<file path="src/rtl/syn_fifo_wr_arb_if.sv">
// Requester and FIFO write-side signals shared by the round-robin write arbiter.
// The arbiter connects through the slave modport; the producers and FIFO side use master.
interface syn_fifo_wr_arb_if #(
  parameter int NUM_REQ    = 4,
  parameter int DATA_WIDTH = 18
);
  logic [NUM_REQ-1:0]            req_valid_i;
  logic [NUM_REQ-1:0]            req_last_i;
  logic [NUM_REQ*DATA_WIDTH-1:0] req_data_i;
  logic [NUM_REQ-1:0]            req_ready_o;
  logic                          fifo_full_i;
  logic                          fifo_af_i;
  logic                          fifo_wr_o;
  logic [DATA_WIDTH-1:0]         fifo_data_o;
  logic [NUM_REQ-1:0]            grant_o;
  logic [$clog2(NUM_REQ)-1:0]    grant_id_o;
  logic                          busy_o;
  logic [31:0]                   wr_count_o;

  modport master (
    output req_valid_i, req_last_i, req_data_i, fifo_full_i, fifo_af_i,
    input  req_ready_o, fifo_wr_o, fifo_data_o, grant_o, grant_id_o, busy_o, wr_count_o
  );

  modport slave (
    input  req_valid_i, req_last_i, req_data_i, fifo_full_i, fifo_af_i,
    output req_ready_o, fifo_wr_o, fifo_data_o, grant_o, grant_id_o, busy_o, wr_count_o
  );
endinterface

</file>
<file path="src/rtl/syn_fifo_wr_arb.sv">
// Round-robin arbiter that shares one FIFO write port among NUM_REQ producers,
// one packet per grant, with a burst limit and a release on an idle producer.
module syn_fifo_wr_arb #(
  parameter int NUM_REQ    = 4,
  parameter int DATA_WIDTH = 18,
  parameter int MAX_BURST  = 8,
  parameter int IDLE_TMO   = 4,
  parameter int STOP_ON_AF = 1
) (
  input  logic               clk_wr_i,
  input  logic               rst_n_i,
  syn_fifo_wr_arb_if.slave   bus
);

  localparam int ID_W   = $clog2(NUM_REQ);
  localparam int BEAT_W = $clog2(MAX_BURST + 1);
  localparam int TMO_W  = $clog2(IDLE_TMO + 1);

  typedef enum logic {IDLE, XFER} state_t;

  state_t              state_q, state_nxt;
  logic [NUM_REQ-1:0]  grant_q;
  logic [ID_W-1:0]     grant_id_q;
  logic [ID_W-1:0]     ptr_q;
  logic [BEAT_W-1:0]   beat_cnt_q;
  logic [TMO_W-1:0]    tmo_cnt_q;
  logic [31:0]         wr_count_q;

  logic                sel_found;
  logic [ID_W-1:0]     sel_idx;
  logic                stall;
  logic                g_valid;
  logic                g_last;
  logic [DATA_WIDTH-1:0] g_data;
  logic                beat;
  logic                idle_cycle;
  logic                release_beat;
  logic                tmo_hit;
  logic                release_xfer;

  // Cyclic search starting just after the last winner, so the previous owner ranks last.
  always_comb begin
    sel_found = 1'b0;
    sel_idx   = '0;
    for (int i = 1; i <= NUM_REQ; i++) begin
      if (!sel_found && bus.req_valid_i[(int'(ptr_q) + i) % NUM_REQ]) begin
        sel_found = 1'b1;
        sel_idx   = ID_W'((int'(ptr_q) + i) % NUM_REQ);
      end
    end
  end

  always_comb begin
    stall        = bus.fifo_full_i | ((STOP_ON_AF != 0) & bus.fifo_af_i);
    g_valid      = bus.req_valid_i[grant_id_q];
    g_last       = bus.req_last_i[grant_id_q];
    g_data       = bus.req_data_i[int'(grant_id_q)*DATA_WIDTH +: DATA_WIDTH];
    beat         = (state_q == XFER) & g_valid & ~stall;
    idle_cycle   = (state_q == XFER) & ~g_valid & ~stall;
    release_beat = beat & (g_last | (beat_cnt_q == BEAT_W'(MAX_BURST - 1)));
    tmo_hit      = idle_cycle & (tmo_cnt_q == TMO_W'(IDLE_TMO - 1));
    release_xfer = release_beat | tmo_hit;
  end

  always_ff @(posedge clk_wr_i or negedge rst_n_i) begin
    if (!rst_n_i) state_q <= IDLE;
    else          state_q <= state_nxt;
  end

  always_comb begin
    state_nxt       = state_q;
    bus.req_ready_o = '0;
    bus.fifo_wr_o   = 1'b0;
    bus.fifo_data_o = '0;
    bus.busy_o      = 1'b0;
    bus.grant_o     = grant_q;
    bus.grant_id_o  = grant_id_q;
    bus.wr_count_o  = wr_count_q;
    case (state_q)
      IDLE: begin
        if (sel_found) state_nxt = XFER;
      end
      XFER: begin
        bus.busy_o      = 1'b1;
        bus.req_ready_o = stall ? '0 : grant_q;
        bus.fifo_wr_o   = beat;
        bus.fifo_data_o = g_data;
        if (release_xfer) state_nxt = IDLE;
      end
      default: state_nxt = IDLE;
    endcase
  end

  // Stalled cycles clear the idle counter, so a full FIFO can never force a release.
  always_ff @(posedge clk_wr_i or negedge rst_n_i) begin
    if (!rst_n_i) begin
      grant_q    <= '0;
      grant_id_q <= '0;
      ptr_q      <= ID_W'(NUM_REQ - 1);
      beat_cnt_q <= '0;
      tmo_cnt_q  <= '0;
      wr_count_q <= '0;
    end else begin
      if (beat) wr_count_q <= wr_count_q + 32'd1;
      if (state_q == IDLE) begin
        if (sel_found) begin
          grant_q    <= NUM_REQ'(1) << sel_idx;
          grant_id_q <= sel_idx;
          ptr_q      <= sel_idx;
        end
        beat_cnt_q <= '0;
        tmo_cnt_q  <= '0;
      end else if (release_xfer) begin
        grant_q    <= '0;
        grant_id_q <= '0;
        beat_cnt_q <= '0;
        tmo_cnt_q  <= '0;
      end else if (beat) begin
        beat_cnt_q <= beat_cnt_q + BEAT_W'(1);
        tmo_cnt_q  <= '0;
      end else if (stall) begin
        tmo_cnt_q  <= '0;
      end else begin
        tmo_cnt_q  <= tmo_cnt_q + TMO_W'(1);
      end
    end
  end

endmodule

</file>
<file path="src/flat_wrapper.sv">
// flat-port wrapper written by rule: the top's interface ports become plain ports
module syn_fifo_wr_arb_flat 
#(
  parameter int NUM_REQ    = 4,
  parameter int DATA_WIDTH = 18,
  parameter int MAX_BURST  = 8,
  parameter int IDLE_TMO   = 4,
  parameter int STOP_ON_AF = 1
)
  (clk_wr_i, rst_n_i, bus_req_valid_i, bus_req_last_i, bus_req_data_i, bus_fifo_full_i, bus_fifo_af_i, bus_req_ready_o, bus_fifo_wr_o, bus_fifo_data_o, bus_grant_o, bus_grant_id_o, bus_busy_o, bus_wr_count_o);
  syn_fifo_wr_arb_if #(.NUM_REQ(NUM_REQ), .DATA_WIDTH(DATA_WIDTH)) bus_i ();
  input  logic clk_wr_i;
  input  logic rst_n_i;
  input wire logic [$bits(bus_i.req_valid_i)-1:0] bus_req_valid_i;
  input wire logic [$bits(bus_i.req_last_i)-1:0] bus_req_last_i;
  input wire logic [$bits(bus_i.req_data_i)-1:0] bus_req_data_i;
  input wire logic [$bits(bus_i.fifo_full_i)-1:0] bus_fifo_full_i;
  input wire logic [$bits(bus_i.fifo_af_i)-1:0] bus_fifo_af_i;
  output wire logic [$bits(bus_i.req_ready_o)-1:0] bus_req_ready_o;
  output wire logic [$bits(bus_i.fifo_wr_o)-1:0] bus_fifo_wr_o;
  output wire logic [$bits(bus_i.fifo_data_o)-1:0] bus_fifo_data_o;
  output wire logic [$bits(bus_i.grant_o)-1:0] bus_grant_o;
  output wire logic [$bits(bus_i.grant_id_o)-1:0] bus_grant_id_o;
  output wire logic [$bits(bus_i.busy_o)-1:0] bus_busy_o;
  output wire logic [$bits(bus_i.wr_count_o)-1:0] bus_wr_count_o;
  assign bus_i.req_valid_i = bus_req_valid_i;
  assign bus_i.req_last_i = bus_req_last_i;
  assign bus_i.req_data_i = bus_req_data_i;
  assign bus_i.fifo_full_i = bus_fifo_full_i;
  assign bus_i.fifo_af_i = bus_fifo_af_i;
  assign bus_req_ready_o = bus_i.req_ready_o;
  assign bus_fifo_wr_o = bus_i.fifo_wr_o;
  assign bus_fifo_data_o = bus_i.fifo_data_o;
  assign bus_grant_o = bus_i.grant_o;
  assign bus_grant_id_o = bus_i.grant_id_o;
  assign bus_busy_o = bus_i.busy_o;
  assign bus_wr_count_o = bus_i.wr_count_o;
  syn_fifo_wr_arb #(.NUM_REQ(NUM_REQ), .DATA_WIDTH(DATA_WIDTH), .MAX_BURST(MAX_BURST), .IDLE_TMO(IDLE_TMO), .STOP_ON_AF(STOP_ON_AF)) u_core (.clk_wr_i(clk_wr_i), .rst_n_i(rst_n_i), .bus(bus_i));
endmodule
</file>
<file path="config.mk">
export PLATFORM = asap7
export DESIGN_NAME = syn_fifo_wr_arb_flat
export DESIGN_NICKNAME = d
export VERILOG_FILES = /design/src/rtl/syn_fifo_wr_arb_if.sv /design/src/rtl/syn_fifo_wr_arb.sv /design/src/flat_wrapper.sv
export SDC_FILE = /design/constraint.sdc
export NUM_CORES = 1
export LEC_CHECK = 0
export CAP_MARGIN = 30
export CORE_ASPECT_RATIO = 1.1
export CORE_MARGIN = 1
export CORE_UTILIZATION = 50
export CORNER = WC
export DETAILED_ROUTE_END_ITERATION = 10
export DONT_BUFFER_PORTS = 1
export PLACE_DENSITY = 0.71
export SYNTH_ARGS = -nofsm -noshare
export SYNTH_HDL_FRONTEND = slang
export SYNTH_SLANG_ARGS = --single-unit
</file>
<file path="constraint.sdc">
# times in ps, capacitances in fF
create_clock -name clk_wr_i -period 490 [get_ports clk_wr_i]
set_clock_uncertainty 5 [all_clocks]
set_input_delay 73.5 -clock clk_wr_i [delete_from_list [all_inputs] [get_ports clk_wr_i]]
set_output_delay 73.5 -clock clk_wr_i [all_outputs]
set_load 5 [all_outputs]
</file>
<file path="asap7_excerpts/config.mk">
# Excerpt of asap7/config.mk
# A value set with ?= is a default, which the design's own settings replace.
export DONT_USE_CELLS          = *x1p*_ASAP7* *xp*_ASAP7*
export DONT_USE_CELLS          += SDF* ICG*
export IO_PLACER_H             ?= M4
export IO_PLACER_V             ?= M5
export MIN_ROUTING_LAYER       ?= M2
export MIN_CLK_ROUTING_LAYER   ?= M4
export MAX_ROUTING_LAYER       ?= M7
</file>
<file path="asap7_excerpts/tech.lef">
# Excerpt of asap7/lef/asap7_tech_1x_201209.lef
LAYER M1
  TYPE ROUTING ;
  DIRECTION VERTICAL ;
  PITCH 0.036 ;
  WIDTH 0.018 ;
END M1
LAYER M2
  TYPE ROUTING ;
  DIRECTION HORIZONTAL ;
  WIDTH 0.018 ;
  PITCH 0.045 0.036 ;
END M2
LAYER M3
  TYPE ROUTING ;
  DIRECTION VERTICAL ;
  PITCH 0.036 ;
  WIDTH 0.018 ;
END M3
LAYER M4
  TYPE ROUTING ;
  DIRECTION HORIZONTAL ;
  PITCH 0.048 ;
  WIDTH 0.024 ;
END M4
LAYER M5
  TYPE ROUTING ;
  DIRECTION VERTICAL ;
  PITCH 0.048 ;
  WIDTH 0.024 ;
END M5
LAYER M6
  TYPE ROUTING ;
  DIRECTION HORIZONTAL ;
  PITCH 0.064 ;
  WIDTH 0.032 ;
END M6
LAYER M7
  TYPE ROUTING ;
  DIRECTION VERTICAL ;
  PITCH 0.064 ;
  WIDTH 0.032 ;
  TYPE ROUTING ;
  DIRECTION VERTICAL ;
END M7
# Excerpt of asap7/lef/asap7sc7p5t_28_R_1x_220121a.lef
SITE asap7sc7p5t
  CLASS CORE ;
  SIZE 0.054 BY 0.270 ;
END asap7sc7p5t
</file>
<file path="asap7_excerpts/setRC.tcl">
# Excerpt of asap7/setRC.tcl
# Resistance in kohm and capacitance in fF, per um of wire. Final timing uses extracted values instead.
set_layer_rc -layer M2 -resistance 4.62311E-02 -capacitance 1.84542E-01
set_layer_rc -layer M3 -resistance 3.63251E-02 -capacitance 1.53955E-01
set_layer_rc -layer M4 -resistance 2.03083E-02 -capacitance 1.89434E-01
set_layer_rc -layer M5 -resistance 1.93005E-02 -capacitance 1.71593E-01
set_layer_rc -layer M6 -resistance 1.18619E-02 -capacitance 1.76146E-01
set_layer_rc -layer M7 -resistance 1.25311E-02 -capacitance 1.47030E-01
set_wire_rc -signal -resistance 3.23151E-02 -capacitance 1.73323E-01
set_wire_rc -clock -resistance 5.13971E-02 -capacitance 1.44549E-01
</file>
<file path="asap7_excerpts/cells.lib">
/* Parts of the Liberty data used for synthesis and timing (excerpt, values as in the source).
   Cells: for some kinds of gate, the type with the most total area after synthesis of the first
   run. It also covers part of the worst setup path after layout of the first run. Delay tables are
   given for some arcs of that path, cut to the rows and columns near its slews and loads. Where
   several tables fit an arc's edges, the slowest sets its delay; tables that set no delay on this
   path are left out. Units and nominal conditions, the same in each file, are given once.
   Everything else is left out. */
/* asap7/lib/NLDM/asap7sc7p5t_AO_RVT_SS_nldm_211120.lib.gz */
library (asap7sc7p5t_AO_RVT_SS_nldm_211120) {
  delay_model : table_lookup;
  capacitive_load_unit (1,ff);
  leakage_power_unit : "1pW";
  time_unit : "1ps";
  voltage_unit : "1V";
  input_threshold_pct_fall : 50;
  input_threshold_pct_rise : 50;
  nom_temperature : 100;
  nom_voltage : 0.63;
  output_threshold_pct_fall : 50;
  output_threshold_pct_rise : 50;
  slew_lower_threshold_pct_fall : 10;
  slew_lower_threshold_pct_rise : 10;
  slew_upper_threshold_pct_fall : 90;
  slew_upper_threshold_pct_rise : 90;
  operating_conditions (PVT_0P63V_100C) {
    process : 1;
    temperature : 100;
    voltage : 0.63;
  }
  cell (AO21x1_ASAP7_75t_R) {
    area : 0.08748;
    leakage_power () {
      value : 1595.57;
    }
    pin (Y) {
      direction : output;
      function : "(A1 * A2) + (B)";
    }
    pin (A1) {
      direction : input;
      capacitance : 0.514506;
    }
    pin (A2) {
      direction : input;
      capacitance : 0.528252;
    }
    pin (B) {
      direction : input;
      capacitance : 0.529141;
    }
  }
}
/* asap7/lib/NLDM/asap7sc7p5t_INVBUF_RVT_SS_nldm_220122.lib.gz */
library (asap7sc7p5t_INVBUF_RVT_SS_nldm_211120) {
  lu_table_template (delay_template_7x7_x1) {
    variable_1 : input_net_transition;
    variable_2 : total_output_net_capacitance;
  }
  cell (BUFx6f_ASAP7_75t_R) {
    area : 0.1458;
    pin (Y) {
      direction : output;
      function : "A";
      timing () {
        related_pin : "A";
        timing_sense : positive_unate;
        timing_type : combinational;
        cell_fall (delay_template_7x7_x1) {
          index_1 ("10, 20");
          index_2 ("2.88, 5.76");
          values ( \
            "25.3251, 28.6431", \
            "28.8082, 32.1925" \
          );
        }
      }
    }
    pin (A) {
      direction : input;
      capacitance : 1.11924;
    }
  }
}
/* asap7/lib/NLDM/asap7sc7p5t_OA_RVT_SS_nldm_211120.lib.gz */
library (asap7sc7p5t_OA_RVT_SS_nldm_211120) {
  lu_table_template (delay_template_7x7_x1) {
    variable_1 : input_net_transition;
    variable_2 : total_output_net_capacitance;
  }
  cell (OA211x2_ASAP7_75t_R) {
    area : 0.11664;
    pin (Y) {
      direction : output;
      function : "(A1 * B * C) + (A2 * B * C)";
      timing () {
        related_pin : "B";
        timing_sense : positive_unate;
        timing_type : combinational;
        when : "(A1 * A2 * C)";
        cell_fall (delay_template_7x7_x1) {
          index_1 ("5, 10, 20");
          index_2 ("1.44, 2.88");
          values ( \
            "52.6754, 58.8834", \
            "54.3689, 60.5942", \
            "57.5715, 63.7942" \
          );
        }
      }
    }
    pin (A1) {
      direction : input;
      capacitance : 0.452518;
    }
    pin (A2) {
      direction : input;
      capacitance : 0.481403;
    }
    pin (B) {
      direction : input;
      capacitance : 0.364942;
    }
    pin (C) {
      direction : input;
      capacitance : 0.375156;
    }
  }
}
/* asap7/lib/NLDM/asap7sc7p5t_SEQ_RVT_SS_nldm_220123.lib */
library (asap7sc7p5t_SEQ_RVT_SS_nldm_220123) {
  cell (DFFASRHQNx1_ASAP7_75t_R) {
    area : 0.37908;
    leakage_power () {
      value : 4004.39;
    }
    pin (QN) {
      direction : output;
      function : "IQN";
    }
    pin (CLK) {
      direction : input;
      capacitance : 0.433982;
    }
    pin (D) {
      direction : input;
      capacitance : 0.527811;
    }
    pin (RESETN) {
      direction : input;
      capacitance : 0.704025;
    }
    pin (SETN) {
      direction : input;
      capacitance : 1.02641;
    }
    ff (IQN,IQNN) {
      clear : "!SETN";
      clocked_on : "CLK";
      next_state : "!D";
      preset : "!RESETN";
    }
  }
}
/* asap7/lib/NLDM/asap7sc7p5t_SIMPLE_RVT_SS_nldm_211120.lib.gz */
library (asap7sc7p5t_SIMPLE_RVT_SS_nldm_211120) {
  lu_table_template (delay_template_7x7_x1) {
    variable_1 : input_net_transition;
    variable_2 : total_output_net_capacitance;
  }
  cell (NAND2x1_ASAP7_75t_R) {
    area : 0.08748;
    pin (Y) {
      direction : output;
      function : "(!A) + (!B)";
      timing () {
        related_pin : "A";
        timing_sense : negative_unate;
        timing_type : combinational;
        cell_fall (delay_template_7x7_x1) {
          index_1 ("20, 40");
          index_2 ("0.72, 1.44");
          values ( \
            "14.6827, 18.1063", \
            "18.3263, 22.4295" \
          );
        }
      }
    }
    pin (A) {
      direction : input;
      capacitance : 0.924899;
    }
    pin (B) {
      direction : input;
      capacitance : 0.924444;
    }
  }
  cell (NOR2x1_ASAP7_75t_R) {
    area : 0.08748;
    pin (Y) {
      direction : output;
      function : "(!A * !B)";
      timing () {
        related_pin : "B";
        timing_sense : negative_unate;
        timing_type : combinational;
        cell_rise (delay_template_7x7_x1) {
          index_1 ("20, 40");
          index_2 ("0.72, 1.44");
          values ( \
            "16.5138, 21.2471", \
            "20.4932, 26.8619" \
          );
        }
      }
    }
    pin (A) {
      direction : input;
      capacitance : 0.940205;
    }
    pin (B) {
      direction : input;
      capacitance : 0.955654;
    }
  }
  cell (OR3x1_ASAP7_75t_R) {
    area : 0.08748;
    pin (Y) {
      direction : output;
      function : "(A) + (B) + (C)";
      timing () {
        related_pin : "B";
        timing_sense : positive_unate;
        timing_type : combinational;
        cell_fall (delay_template_7x7_x1) {
          index_1 ("10, 20, 40");
          index_2 ("0.72, 1.44, 2.88, 5.76");
          values ( \
            "43.5176, 49.032, 58.0555, 73.559", \
            "45.6194, 51.1394, 60.1678, 75.676", \
            "49.9718, 55.5064, 64.4964, 80.0209" \
          );
        }
      }
    }
    pin (A) {
      direction : input;
      capacitance : 0.549179;
    }
    pin (B) {
      direction : input;
      capacitance : 0.510903;
    }
    pin (C) {
      direction : input;
      capacitance : 0.511424;
    }
  }
  cell (XNOR2x2_ASAP7_75t_R) {
    area : 0.16038;
    leakage_power () {
      value : 3279.96;
    }
    pin (Y) {
      direction : output;
      function : "(A * B) + (!A * !B)";
    }
    pin (A) {
      direction : input;
      capacitance : 0.902191;
    }
    pin (B) {
      direction : input;
      capacitance : 0.858791;
    }
  }
}
</file>
# --- After elaboration in Yosys (flattened, before gate mapping) ---
# Index checks and enable logic that the tools add are counted.
totals:
  regBits: 48
  input_bits: 84
  output_inout_bits: 62
classes:
  addsub: 7
  n_mul: 1
  n_lt_le_gt_ge: 5
  n_eq_ne: 4
  n_shift: 2
  n_mux: 45
  bitwise_logic: 16
  n_reduce_logical: 13
op_table:
  columns: ["operator", "count"]
  rows:
  - ["$shiftx A72 B32 Y18", 1]
  - ["$add A32 B1 Y32 const B", 1]
  - ["$mux W4", 8]
  - ["$mux W1", 18]
  - ["$mux W18", 1]
  - ["$lt A3 B4 Y1 const B", 4]
  - ["$mux W2", 7]
  - ["$bmux W1 S2", 6]
  - ["$mux W3", 4]
  - ["$reduce_or A2 Y1", 4]
  - ["$and A1 B1 Y1", 6]
  - ["$mul A2 B4 Y6 const B", 1]
  - ["$add A2 B1 Y2 const B", 2]
  - ["$add A2 B2 Y2 const B", 2]
  - ["$add A4 B1 Y4 const B", 1]
  - ["$and A1 B1 Y1 const A", 4]
  - ["$eq A4 B3 Y1 const B", 1]
  - ["$reduce_and A2 Y1", 2]
  - ["$shl A1 B2 Y4 const A", 1]
  - ["$add A3 B1 Y3 const B", 1]
  - ["$eq A3 B2 Y1 const B", 1]
  - ["$logic_and A1 B1 Y1", 3]
  - ["$logic_not A1 Y1", 3]
  - ["$lt A2 B3 Y1 const B", 1]
  - ["other kinds (6)", 10]

# --- Depth between registers and ports, before layout ---
# Gate-level depths: netlist of the first run.
logic_depth:
  depth_word: 19
  mapped_depth: 9

# --- Least setup slack after synthesis of the first run ---
# OpenSTA, ideal clock, no wires.
synth_path:
  kind: "register -> output"
  from: "register u_core.grant_id_q[0] (netlist: u_core.bus.grant_id_o[0])"
  to: "output port bus_fifo_data_o[10]"
  arrival_time_ps: 450.8
  required_ps: 411.5
  slack_ps: -39.4
  path_stages_with_launch: 9
  path_buffers: 5
  cell_sequence: "DFFASRHQNx1 > BUFx6f > BUFx2 > INVx1 > BUFx2 > BUFx2 > AO21x1 > OA211x2 > BUFx2"
synth_between:
  elab_chain_len: 3
synth_lines:
  columns: ["item", "line", "text"]
  rows:
  - ["from (decl)", "syn_fifo_wr_arb.sv:23", "logic [ID_W-1:0] grant_id_q;"]
  - ["from (signal assigned)", "syn_fifo_wr_arb.sv:108", "grant_id_q <= sel_idx;"]
  - ["$mul A2 B4 Y6", "syn_fifo_wr_arb.sv:57", "g_data = bus.req_data_i[int'(grant_id_q)*DATA_WIDTH +: DATA_WIDTH];"]
  - ["$shiftx A72 B32 Y18", "syn_fifo_wr_arb.sv:57", null]
  - ["$mux W18", "syn_fifo_wr_arb.sv:79", "case (state_q)"]
  - ["to (decl)", "flat_wrapper.sv:21", "output wire logic [$bits(bus_i.fifo_data_o)-1:0] bus_fifo_data_o;"]
# Every way passes these cells.

# --- Final worst setup path of the first run ---
layout_path:
  from: "register u_core.grant_id_q[0] (netlist: u_core.bus.grant_id_o[0])"
  to: "register u_core.wr_count_q[4] (netlist: u_core.bus.wr_count_o[4])"
layout_between:
  elab_chain_len: 4
layout_lines:
  columns: ["item", "line", "text"]
  rows:
  - ["$bmux W1 S2", "syn_fifo_wr_arb.sv:55", "g_valid = bus.req_valid_i[grant_id_q];"]
  - ["$mux W1 (not written as such)", "syn_fifo_wr_arb.sv:55", null]
  - ["$and A1 B1 Y1 (2 in series)", "syn_fifo_wr_arb.sv:58", "beat = (state_q == XFER) & g_valid & ~stall;"]
  - ["to (signal assigned)", "syn_fifo_wr_arb.sv:104", "if (beat) wr_count_q <= wr_count_q + 32'd1;"]
  - ["to (decl)", "syn_fifo_wr_arb.sv:27", "logic [31:0] wr_count_q;"]
# Every way passes these cells. The select of a mux whose other input is x is not followed.
# A chain may end at the register's enable or synchronous reset.

# --- The excerpt's cells in the synthesized netlist of the first run ---
synth_cell_usage:
  columns: ["cell_type", "count", "area_um2"]
  rows:
  - ["DFFASRHQNx1", 48, 18.196]
  - ["XNOR2x2", 23, 3.689]
  - ["AO21x1", 41, 3.587]
  - ["OA211x2", 25, 2.916]
  - ["OR3x1", 21, 1.837]
  - ["NOR2x1", 12, 1.050]
  - ["NAND2x1", 9, 0.787]
  - ["BUFx6f", 3, 0.437]
  - ["types not in the excerpt (17)", 208, 17.161]
  - ["total", 390, 49.659]

# --- Worst setup path after layout of the first run, arc by arc ---
# With extracted wires. A load is pins plus wire; the timer also models wire resistance, so a delay can differ from the table's value at that load.
layout_launch:
  kind: "register -> register"
  launch_clock_arrival_ps: 85.6
layout_path_arcs:
  columns: ["cell_type", "arc", "edges", "wire_delay_in_ps", "input_transition_ps", "fanout", "output_load_fF", "cell_delay_ps", "out_arrival_ps"]
  rows:
  - ["DFFASRHQNx1", "CLK->QN", "rise->rise", 0.0, 65.8, 3, 2.63, 114.1, 199.7]
  - ["BUFx3", "A->Y", "rise->rise", 0.1, 59.2, 5, 3.66, 44.1, 244.0]
  - ["NAND2x1", "A->Y", "rise->fall", 0.2, 25.2, 1, 0.47, 14.4, 258.5]
  - ["OA211x2", "B->Y", "fall->fall", 0.0, 10.9, 2, 1.21, 53.6, 312.2]
  - ["OR3x1", "B->Y", "fall->fall", 0.1, 22.8, 3, 2.16, 56.1, 368.4]
  - ["BUFx3", "A->Y", "fall->fall", 0.2, 33.9, 4, 3.56, 39.6, 408.2]
  - ["BUFx3", "A->Y", "fall->fall", 0.1, 19.9, 1, 1.29, 29.7, 438.0]
  - ["BUFx6f", "A->Y", "fall->fall", 0.1, 12.0, 3, 2.01, 25.0, 463.2]
  - ["OR4x1", "C->Y", "fall->fall", 0.1, 10.6, 2, 1.98, 66.9, 530.1]
  - ["NOR2x1", "B->Y", "fall->rise", 0.2, 36.3, 1, 1.03, 22.4, 552.7]
  - ["XNOR2x2", "A->Y", "rise->rise", 0.1, 28.1, 1, 0.64, 35.0, 587.8]
layout_path_end:
  arrival_time_ps: 587.9
  required_ps: 544.1
  slack_ps: -43.8

==> results.md, run 1 <==
* Die area at 143.2 um2
* First-pass GRT wire length at 1.658 mm
* Cts bufs inserted at 5
* CTS root buf: BUFx2
* Share of cells above drive strength 1 at 39.87%
* Cell Pwr Density at 8260 mW/mm2
* Via count at 3631
* Startpoint Class: register
* Post-Place Cells at 506
* Setup-failing EPs final at 45
* Syn Inst Count at 390
* Detailed Place HPWL at 819.1 um
* Max Root-Sink Buffers at 2
* Synth top area share at 36.64%
* CP max FO at 5
* Max_slew headroom at 57.57%
* Setup slack, reg-to-reg at -44 ps
* Std-Cell Rows at 38
* Total congestion overflow at 0
* Fin crit period at 533.8 ps
* Flops & latches, synth at 48
* Maximum VDD drop at 0.003235 V
* Crit end category: register
* Post-synthesis sequential area ratio at 36.64%
* IO buf count at 0
* Vias in the first global route at 3531
* Final setup margin at -43.80 ps
* Synth area leader: DFFASRHQNx1
* Post-Route WL at 1.052 mm
* Synth area leaders: DFFASRHQNx1 37%, XNOR2x2 7.4%, AO21x1 7.2%
* Core footprint at 96.96 um2
* Total GRT Usage at 8.911%
* Initial core utilization at 51.22%
* RePlAce Congestion at 0.5473
* H-tree depth at 2
* Violated checks: negative setup slack
* Fmax achieved at 1873 MHz
* I/O pins at 146
* Mean routed wirelength per cell at 1.985 um
* Hold Path Class: in -> async
* Nets@finish at 537
* Routed Antenna Nets at 0
* RSZ-0062 raised after global routing: true
* Yosys warning count at 1
* Max Cap Viol at 0
* Antenna diodes at 0
* Largest net degree at the start of global routing at 49
* Part of the cycle the worst path needs at 108.9%
* CP Class: reg -> reg
* Worst Tran Pin Value at 135.8 ps
* WP data arrival at 588 ps
* Clk Latency, worst-skew pair at 86 ps
* DR pass1 iterations at 4
* Placed Area at 53.39 um2
* Syn Std Cell Area at 49.66 um2
* Status: complete, but fails checks
* Reg clk slew, reported paths at 66 ps
* Area growth, synth to finish at 13.21%
* Req. time, crit path at 544 ps
* Final Hold Slack at 8.831 ps
* CTS tree: done
* Detailed Route Iter0 Violations at 86
* Fin cells at 530
* Die Wd at 11.50 um
* Mean number of vias per cell at 6.851
* Final hold vios at 0
* CTS sink cnt at 48
* Pleak at 0.5487 uW
* Drc violations at 0
* Final Max Slew Viols at 0
* Netlist cell types at 25
* Syn_area_per_cell at 0.1273 um2
* Die height at 12.45 um
* Final instance area at 56.22 um2
-- critical path, cell delays in order (launching register included) --
cell and delay (ps):
DFFASRHQNx1 114, BUFx3 44, NAND2x1 14, OA211x2 54, OR3x1 56, BUFx3 40, BUFx3 30, BUFx6f 25
OR4x1 67, NOR2x1 22, XNOR2x2 35
-- placed cells by master, fill, tap and decap left out, drive strengths merged --
cell type  count
XOR2           1
XNOR2         29
OA211         25
DFFASRHQN     48
AO22           1
OA22           1
AOI21          2
AO21          41
OAI22          3
AO32           1
AND2          37
NOR2          12
OA21           6
OR4           13
NAND2          9
OR5           10
OR3           22
TIEHI         48
OR2           27
OAI21          8
AND3           4
INV           52
BUF           54
-- worst paths after layout --
kind,cells after the start,startpoint,to
worst max-delay path,10,u_core.bus.grant_id_o[0],u_core.bus.wr_count_o[4]
worst min-delay path,2,rst_n_i,u_core.beat_cnt_q[2]
worst max register to register,10,u_core.bus.grant_id_o[0],u_core.bus.wr_count_o[4]
worst min register to register,1,u_core.bus.grant_o[1],u_core.bus.grant_o[1]
max in group asynchronous,2,rst_n_i,u_core.ptr_q[1]
min in group clk_wr_i,3,bus_fifo_full_i,u_core.tmo_cnt_q[1]
-- power breakdown --
| group | internal (uW) | leakage (uW) | switching (uW) |
|---|---|---|---|
| Sequential | 95.8 | 0.106 | 16.7 |
| Clock | 17.2 | 0.0110 | 28.1 |
| Combinational | 132 | 0.432 | 174 |
| Total | 245 | 0.549 | 219 |
-- flip-flops by register name (all words and copies together) (netlist names) --
signal,cells
u_core.bus.wr_count_o,32
u_core.state_q,1
u_core.beat_cnt_q,4
u_core.tmo_cnt_q,3
u_core.ptr_q,2
u_core.bus.grant_o,4
u_core.bus.grant_id_o,2
-- kinds of logic (layout without fill, tap and decap cells) --
family                 after synthesis  count (layout)  share of synthesized area, %
AND/OR/NAND/NOR                    133             134                         24.40
buffers and inverters               90             106                         10.66
AO/OA/AOI/OAI                       88              88                         18.35
flip-flops                          48              48                         36.64
XOR/XNOR                            30              30                         9.865
other                                1              48                       0.08808
-- area by class of cell --
class / instances / area (um2)
Multi-Input combinational cell: 252 / 26.30
Inverter: 51 / 2.347
Fill cell: 532 / 40.74
Timing Repair Buffer: 47 / 4.345
Tie cell: 48 / 2.100
Clock buffer: 7 / 0.6415
Tap cell: 76 / 2.216
Clock inverter: 1 / 0.07290
Sequential cell: 48 / 18.20
-- metrics by stage --
step	setup slack, ps	util [%]	power, uW	setup TNS (ps)
final	-43.80	57.99	464.4	-1187
after global routing	-56.23	57.99	482.3	-1759
after CTS	-39.78	57.70	465.8	-1106
after detailed placement	-14.42	55.07	404.4	-66.87
after global placement	-9.129	55.07	402.2	-21.92
after floorplan	-24.17	-	399.4	-130.4
-- layer usage --
layer / vias up / wire length [um] / track usage (%)
M1: 1348 / - / -
M2: 1913 / 352 / 18.25
M3: 309 / 472 / 17.22
M4: 61 / 167 / 5.240
M5: 0 / 59 / 3.270
M6: 0 / 0 / 0
M7: - / 0 / 0
-- synthesized netlist by cell type --
| library cell | n |
|---|---|
| INVx1 | 51 |
| DFFASRHQNx1 | 48 |
| AO21x1 | 41 |
| AND2x2 | 37 |
| BUFx2 | 36 |
| OR2x2 | 27 |
| OA211x2 | 25 |
| XNOR2x2 | 23 |
| OR3x1 | 21 |
| OR4x1 | 13 |
| NOR2x1 | 12 |
| OR5x1 | 10 |
| NAND2x1 | 9 |
| OAI21x1 | 8 |
| OA21x2 | 6 |
| XNOR2x1 | 6 |
| AND3x1 | 4 |
| BUFx6f | 3 |
| OAI22x1 | 3 |
| AOI21x1 | 2 |
| AO22x1 | 1 |
| AO32x1 | 1 |
| OA22x2 | 1 |
| TIEHIx1 | 1 |
| XOR2x2 | 1 |
-- what timing repair did --
item / in CTS / in global routing
gates cloned: 2 / 0
endpoints found under the setup margin: 36 / 48
pin swaps: 17 / 5
setup buffers: 8 / 2
hold buffers: 4 / 0
hold endpoints to repair: 50 / 0
Note: power is estimated with default switching activity, not from simulation.
==> inputs of run 2 (changes only) <==
--- a/config.mk
+++ b/config.mk
@@ -5,14 +5,15 @@
 export SDC_FILE = /design/constraint.sdc
 export NUM_CORES = 1
 export LEC_CHECK = 0
+export BUFFER_PORTS_ARGS = -buffer_cell BUFx2_ASAP7_75t_R
 export CAP_MARGIN = 30
 export CORE_ASPECT_RATIO = 1.1
 export CORE_MARGIN = 1
-export CORE_UTILIZATION = 50
+export CORE_UTILIZATION = 46
 export CORNER = WC
 export DETAILED_ROUTE_END_ITERATION = 10
-export DONT_BUFFER_PORTS = 1
-export PLACE_DENSITY = 0.71
+export MAX_ROUTING_LAYER = M5
+export PLACE_DENSITY = 0.79
 export SYNTH_ARGS = -nofsm -noshare
 export SYNTH_HDL_FRONTEND = slang
 export SYNTH_SLANG_ARGS = --single-unit
==> run 2 against run 1 <==
Against the previous run:
- sequential share of layout area shrank 6.0 points
- die area rose by 7.2%
- utilization increased by 7.1 points
- global-route usage increased by 3.9 points
- routed wire length is 14% higher
- power rose by 24%
- critical path depth decreased by 2
- clock power increased by 17%
- via count rose by 16%
- worst hold slack improved by 0.27 ps
- non-clock buffer count increased by 146
- combinational power increased by 34%
- the run still ends with negative setup slack unresolved
==> results.md, run 2 (synthesized netlist as in run 1, its figures left out) <==
* Reg-to-reg startpoint: u_core.bus.grant_id_o[0]
* Seq pwr share at 19.5% (-4.7 points)
* Share of cells above drive strength 1 at 54.50% (+15 points)
* Most frequent cells in the layout: 153 x BUFx2, 48 x INVx1, 48 x DFFASRHQNx1, 48 x TIEHIx1, 41 x AO21x1
* Final instance area at 69.04 um2 (+23%)
* Largest net degree at the start of global routing at 29 (-41%)
* Core Util, Final at 65.04% (+7.1 points)
* Commonest non-fill, non-tap cell in the layout: BUFx2
* Maximum VDD drop at 0.003401 V (+5.1%)
* Switching portion of total power at 42.42% (-4.6 points)
* WL M3 at 591 um (+25%)
* DR pass1 iterations at 3 (-1)
* Total GRT Usage at 12.85% (+3.9 points)
* Pleak at 0.7664 uW (+40%)
* Fmax achieved at 1872 MHz (about the same)
* CTS root buf: BUFx4
* Post-Route WL at 1.195 mm (+14%)
* Setup-failing EPs final at 38 (-16%)
* Detailed Route Iter0 Violations at 60 (-30%)
* Clk pwr share at 9.2% (-0.5 points)
* Mean routed wirelength per cell at 1.757 um (-11%)
* CTS sink cnt at 48 (unchanged)
* Placed Area at 64.15 um2 (+20%)
* Req. time, crit path at 412 ps (-133 ps)
* Worst Tran Pin Value at 197.2 ps (+61.46 ps)
* Die Wd at 11.91 um (+3.5%)
* Wl on M2 at 392 um (+11%)
* Die height at 12.90 um (+3.6%)
* Net Sw Power at 245.0 uW (+12%)
* Routed Antenna Nets at 0 (unchanged)
* Violated checks: negative setup slack
* Final setup margin at -44.25 ps (-0.4522 ps)
* Max Root-Sink Buffers at 2 (unchanged)
* Vias in the first global route at 4134 (+17%)
* Final hold vios at 0 (unchanged)
* WL M4 at 167 um (unchanged)
* RePlAce Congestion at 0.6409 (+17%)
* First-pass GRT wire length at 1.959 mm (+18%)
* CP max FO at 6 (+1)
* H-tree depth at 2 (unchanged)
* Max_slew headroom at 38.36% (-19 points)
* Drc violations at 0 (unchanged)
* Final Max Slew Viols at 0 (unchanged)
* Mean number of vias per cell at 6.203 (-9.5%)
* Cts bufs inserted at 5 (unchanged)
* Clk Latency, worst-skew pair at 87 ps (about the same)
* WP data arrival at 456 ps (-132 ps)
* Comb power frac at 71.3% (+5.3 points)
* Internal power at 331.8 uW (+35%)
* Total congestion overflow at 0 (unchanged)
* Nets@finish at 683 (+27%)
* Initial core utilization at 46.79% (-4.4 points)
* Antenna diodes at 0 (unchanged)
* Final Hold Slack at 9.100 ps (+0.2688 ps)
* Cell Pwr Density at 8366 mW/mm2 (+1.3%)
* Area growth, synth to finish at 39.02%
* CTS tree: done
* Crit end category: output port
* Std-Cell Rows at 40 (+5.3%)
* Startpoint Class: register
* Hold Path Class: in -> async
* I/O pins at 146 (unchanged)
* RSZ-0062 raised after global routing: true
* Part of the cycle the worst path needs at 109.0% (about the same)
* IO buf count at 145 (+145)
* Die area at 153.6 um2 (+7.2%)
* Reg clk slew, reported paths at 41 ps (-25 ps)
* Crit path launch: u_core.bus.grant_id_o[0]
* CP Class: reg -> out
* Detailed Place HPWL at 929.1 um (+13%)
* Max Cap Viol at 0 (unchanged)
* Fin crit period at 534.3 ps (+0.4522 ps)
* Core footprint at 106.1 um2 (+9.5%)
* Max FFs per register at 32 (unchanged)
* Via count at 4218 (+16%)
* Status: complete, but fails checks
[run 2: through the flow]
step	instances	power, uW	worst slack [ps]	setup TNS (ps)
finish	680	577.6	-44.25	-1026
global route	680	598.4	-56.07	-1513
CTS	678	563.5	-52.63	-1049
detailed placement	655	454.8	-15.08	-277.7
global placement	655	451.3	-7.267	-99.77
floorplan	437	399.4	-24.17	-130.4
[run 2: what timing repair did]
action                     in CTS  in global routing
hold buffers                    0                  0
setup buffers                   8                  3
pin swaps                       7                 13
resized for setup              74                 25
gates cloned                    7                  0
setup endpoints to repair      33                 43
[run 2: area by class of cell]
class | instances | area, um2
multi-input cells | 252 | 26.30
repair buffers | 193 | 16.85
well taps | 80 | 2.333
inverters | 51 | 2.377
clock buffers | 6 | 0.7144
clock inverters | 2 | 0.1604
tie cells | 48 | 2.100
flip-flops and latches | 48 | 18.20
fillers | 582 | 37.11
[run 2: routing by layer]
metal / global-route usage, % / share of wire [%] / vias to the layer above
M7: - / 0 / -
M6: - / 0 / 0
M5: 2.602 / 3.6 / 0
M4: 5.857 / 14 / 58
M3: 20.46 / 49 / 289
M2: 19.34 / 33 / 2230
M1: - / - / 1641
[run 2: critical path, stage by stage, from the launching register on]
cell	delay [ps]
DFFASRHQNx1	100
BUFx6f	40
BUFx12f	29
INVx8	14
BUFx6f	29
AO21x1	32
OR2x2	33
OA211x2	56
BUFx6f	33
[run 2: power groups by stage]
stage,Sequential [uW],Combinational [uW],Clock (uW)
after floorplan,114,286,0
after global placement,115,336,0
after detailed placement,116,339,0
after CTS,113,397,53.5
after global routing,114,428,56.1
final,113,412,53.2
[run 2: path summary, 6_finish.rpt]
check / to / slack (ps) / depth (start not counted)
worst max-delay path: bus_fifo_data_o[12] / -44 / 8
worst min-delay path: u_core.bus.wr_count_o[15] / 9 / 1
worst max register to register: u_core.bus.wr_count_o[18] / -26 / 7
worst min register to register: u_core.bus.grant_o[0] / 85 / 1
max in group asynchronous: u_core.bus.wr_count_o[31] / 319 / 2
min in group clk_wr_i: u_core.tmo_cnt_q[0] / 21 / 3
==> inputs of run 3 (changes only) <==
==> constraint.sdc (replaced) <==
# times in ps, capacitances in fF
create_clock -name clk_wr_i -period 450 [get_ports clk_wr_i]
set_clock_uncertainty 5 [all_clocks]
set_input_delay 67.5 -clock clk_wr_i [delete_from_list [all_inputs] [get_ports clk_wr_i]]
set_output_delay 67.5 -clock clk_wr_i [all_outputs]
set_load 5 [all_outputs]
==> run 3 against run 2 <==
Against the previous run:
- the run still ends with negative setup slack unresolved
- power increased by 5.7%
- global-route usage decreased by 0.54 points
- first-iteration DRC count increased by 15%
- non-clock buffer count increased by 12
- sequential share of layout area decreased by 0.13 points
- setup slack got worse by 32 ps
- critical path depth decreased by 1
- clock power about the same
- combinational power increased by 5.6%
- register-to-register slack got worse by 50 ps
- largest power group unchanged
==> results.md, run 3 (synthesized netlist as in run 1, its figures left out) <==
* Hold-fix buffers at CTS at 0 (unchanged)
* Commonest non-fill, non-tap cell in the layout: BUFx2
* Worst Setup EP: u_core.bus.wr_count_o[18]
* Fmax achieved at 1900 MHz
* Std-Cell Rows at 40 (unchanged)
* CTS sink cnt at 48 (unchanged)
* H-tree depth at 2 (unchanged)
* Area growth, synth to finish at 39.70%
* Final Max Slew Viols at 0 (unchanged)
* Largest stage delay, worst path at 106 ps (+5 ps)
* Req. time, crit path at 498 ps (+87 ps)
* Core footprint at 106.1 um2 (unchanged)
* Max Cap Viol at 0 (unchanged)
* Total congestion overflow at 0 (unchanged)
* DR pass1 iterations at 4 (+1)
* Cell Pwr Density at 8798 mW/mm2 (+5.2%)
* Reg-to-reg startpoint: u_core.bus.grant_id_o[0]
* Final setup margin at -76.43 ps (-32.18 ps)
* Most frequent CP cell: OR5x1
* CTS root buf: BUFx4
* Antenna diodes at 0 (unchanged)
* Die area at 153.6 um2 (unchanged)
* Crit end category: register
* Detailed Route Iter0 Violations at 69 (+15%)
* Mean routed wirelength per cell at 1.681 um (-4.3%)
* RePlAce Congestion at 0.5977 (-6.7%)
* Maximum VDD drop at 0.003840 V (+13%)
* CP Class: reg -> reg
* Setup-failing EPs final at 49 (+29%)
* Detailed Place HPWL at 935.3 um (+0.67%)
* Drc violations at 0 (unchanged)
* Status: complete, but fails checks
* Crit path cell chain: BUFx3 > NAND2x1 > OA211x2 > OR3x1 > OR5x1 > OR5x1 > XNOR2x1
* Final hold vios at 0 (unchanged)
* Die height at 12.90 um (unchanged)
* Hold Path Class: in -> async
* IO buf count at 145 (unchanged)
* CTS tree: done
* Reg clk slew, reported paths at 37 ps (-5 ps)
* Final TNS setup at -2633 ps (-1608 ps)
* Most frequent cells in the layout: 166 x BUFx2, 49 x INVx1, 48 x DFFASRHQNx1, 48 x TIEHIx1, 41 x AO21x1
* Max_slew headroom at 46.71% (+8.3 points)
* Cts bufs inserted at 5 (unchanged)
* CP max FO at 8 (+2)
* Pleak at 0.7707 uW (+0.56%)
* Fin crit period at 526.4 ps
* Max FFs per register at 32 (unchanged)
* Clk Latency, worst-skew pair at 82 ps (-5 ps)
* Vias in the first global route at 4172 (+0.92%)
* Total GRT Usage at 12.32% (-0.54 points)
* Setup slack, reg-to-reg at -76 ps (-50 ps)
* Largest net degree at the start of global routing at 31 (+6.9%)
* Worst Tran Pin Value at 170.5 ps (-26.72 ps)
* Part of the cycle the worst path needs at 117.0%
* Violated checks: negative setup slack
* Max Root-Sink Buffers at 2 (unchanged)
* Startpoint Class: register
* Initial core utilization at 46.79% (unchanged)
* Depth of the most critical reg-to-reg path at 7 (unchanged)
* Critical-path top delay cell: OR5x1
* Share of cells above drive strength 1 at 54.92% (+0.42 points)
* Routed Antenna Nets at 0 (unchanged)
* FF-to-FF End: u_core.bus.wr_count_o[18]
* I/O pins at 146 (unchanged)
* Crit path launch: u_core.bus.grant_id_o[0]
* Buf/Inv on CP at 1 (-4)
* Mean number of vias per cell at 6.136 (-1.1%)
* Via count at 4234 (+0.38%)
* Die Wd at 11.91 um (unchanged)
* Levels on crit path at 7 (-1)
* Crit path max-delay family: simple AND/OR/NAND/NOR gates
* Post-Route WL at 1.160 mm (-2.9%)
* WP data arrival at 575 ps (+119 ps)
* First-pass GRT wire length at 1.890 mm (-3.5%)
* RSZ-0062 raised after global routing: true
* Tot Pwr at 610.3 uW (+5.7%)
* Nets@finish at 694 (+1.6%)
==> run 3: cell count changes in the layout (fill, tap and decap cells not counted), sizes merged <==
cell / change
INV: -2
BUF: +13
OR3: -1
==> run 3: through the flow <==
step           hold WS [ps]  util (%)  setup slack (ps)  cell area, um2  std cells
6_report             0.5268     65.36            -76.43           69.37        690
5_1_grt              0.9223     65.36            -93.83           69.37        690
4_1_cts              0.2695     64.99            -73.93           68.98        689
3_5_place_dp          87.11     61.72            -52.57           65.51        672
3_3_place_gp          85.84     61.72            -44.09           65.51        672
2_1_floorplan         19.66         -            -64.17           51.98        437
==> run 3: worst min-delay path by stage <==
stage	slack (ps)	cells past startpoint	startpoint	end
2_1_floorplan	20	0	rst_n_i	u_core.ptr_q[0]
3_3_place_gp	86	1	u_core.bus.grant_o[1]	u_core.bus.grant_o[1]
3_5_place_dp	87	1	u_core.bus.grant_o[1]	u_core.bus.grant_o[1]
4_1_cts	0.3	1	rst_n_i	u_core.bus.wr_count_o[26]
5_1_grt	0.9	1	rst_n_i	u_core.bus.wr_count_o[23]
6_report	0.5	1	rst_n_i	u_core.bus.wr_count_o[25]
==> run 3: routing by layer <==
layer | GRT usage (%) | vias up | share of wire (%) | wire length, um
M5 | 2.304 | 0 | 3.2 | 37
M4 | 6.177 | 55 | 14 | 165
M1 | - | 1660 | - | -
M2 | 18.76 | 2228 | 34 | 391
M6 | - | 0 | 0 | 0
M3 | 19.13 | 291 | 49 | 565
M7 | - | - | 0 | 0
==> run 3: area by class of cell <==
class	instances	area [um2]
Tap cell	80	2.333
Timing Repair Buffer	205	17.45
Sequential cell	48	18.20
Clock buffer	7	0.7873
Fill cell	588	36.77
Tie cell	48	2.100
Inverter	51	2.318
Multi-Input combinational cell	251	26.19
==> run 3: what timing repair did <==
action,4_1_cts,5_1_grt
setup endpoints to repair,55,61
resized for setup,78,10
setup buffers,9,3
pin swaps,21,7
cloned,1,0
==> run 3: worst register-to-register path, delay by kind of cell (launching register included) <==
kind                   cells  stage delay, ps
AO/OA/AOI/OAI              1              54
XOR/XNOR                   1              24
buffers and inverters      1              42
flip-flops                 1             103
AND/OR/NAND/NOR            4             270
==> run 3: report_power, final <==
group / switching [uW] / internal [uW]
Sequential: 17.4 / 105
Combinational: 212 / 223
Clock: 28.3 / 24.7
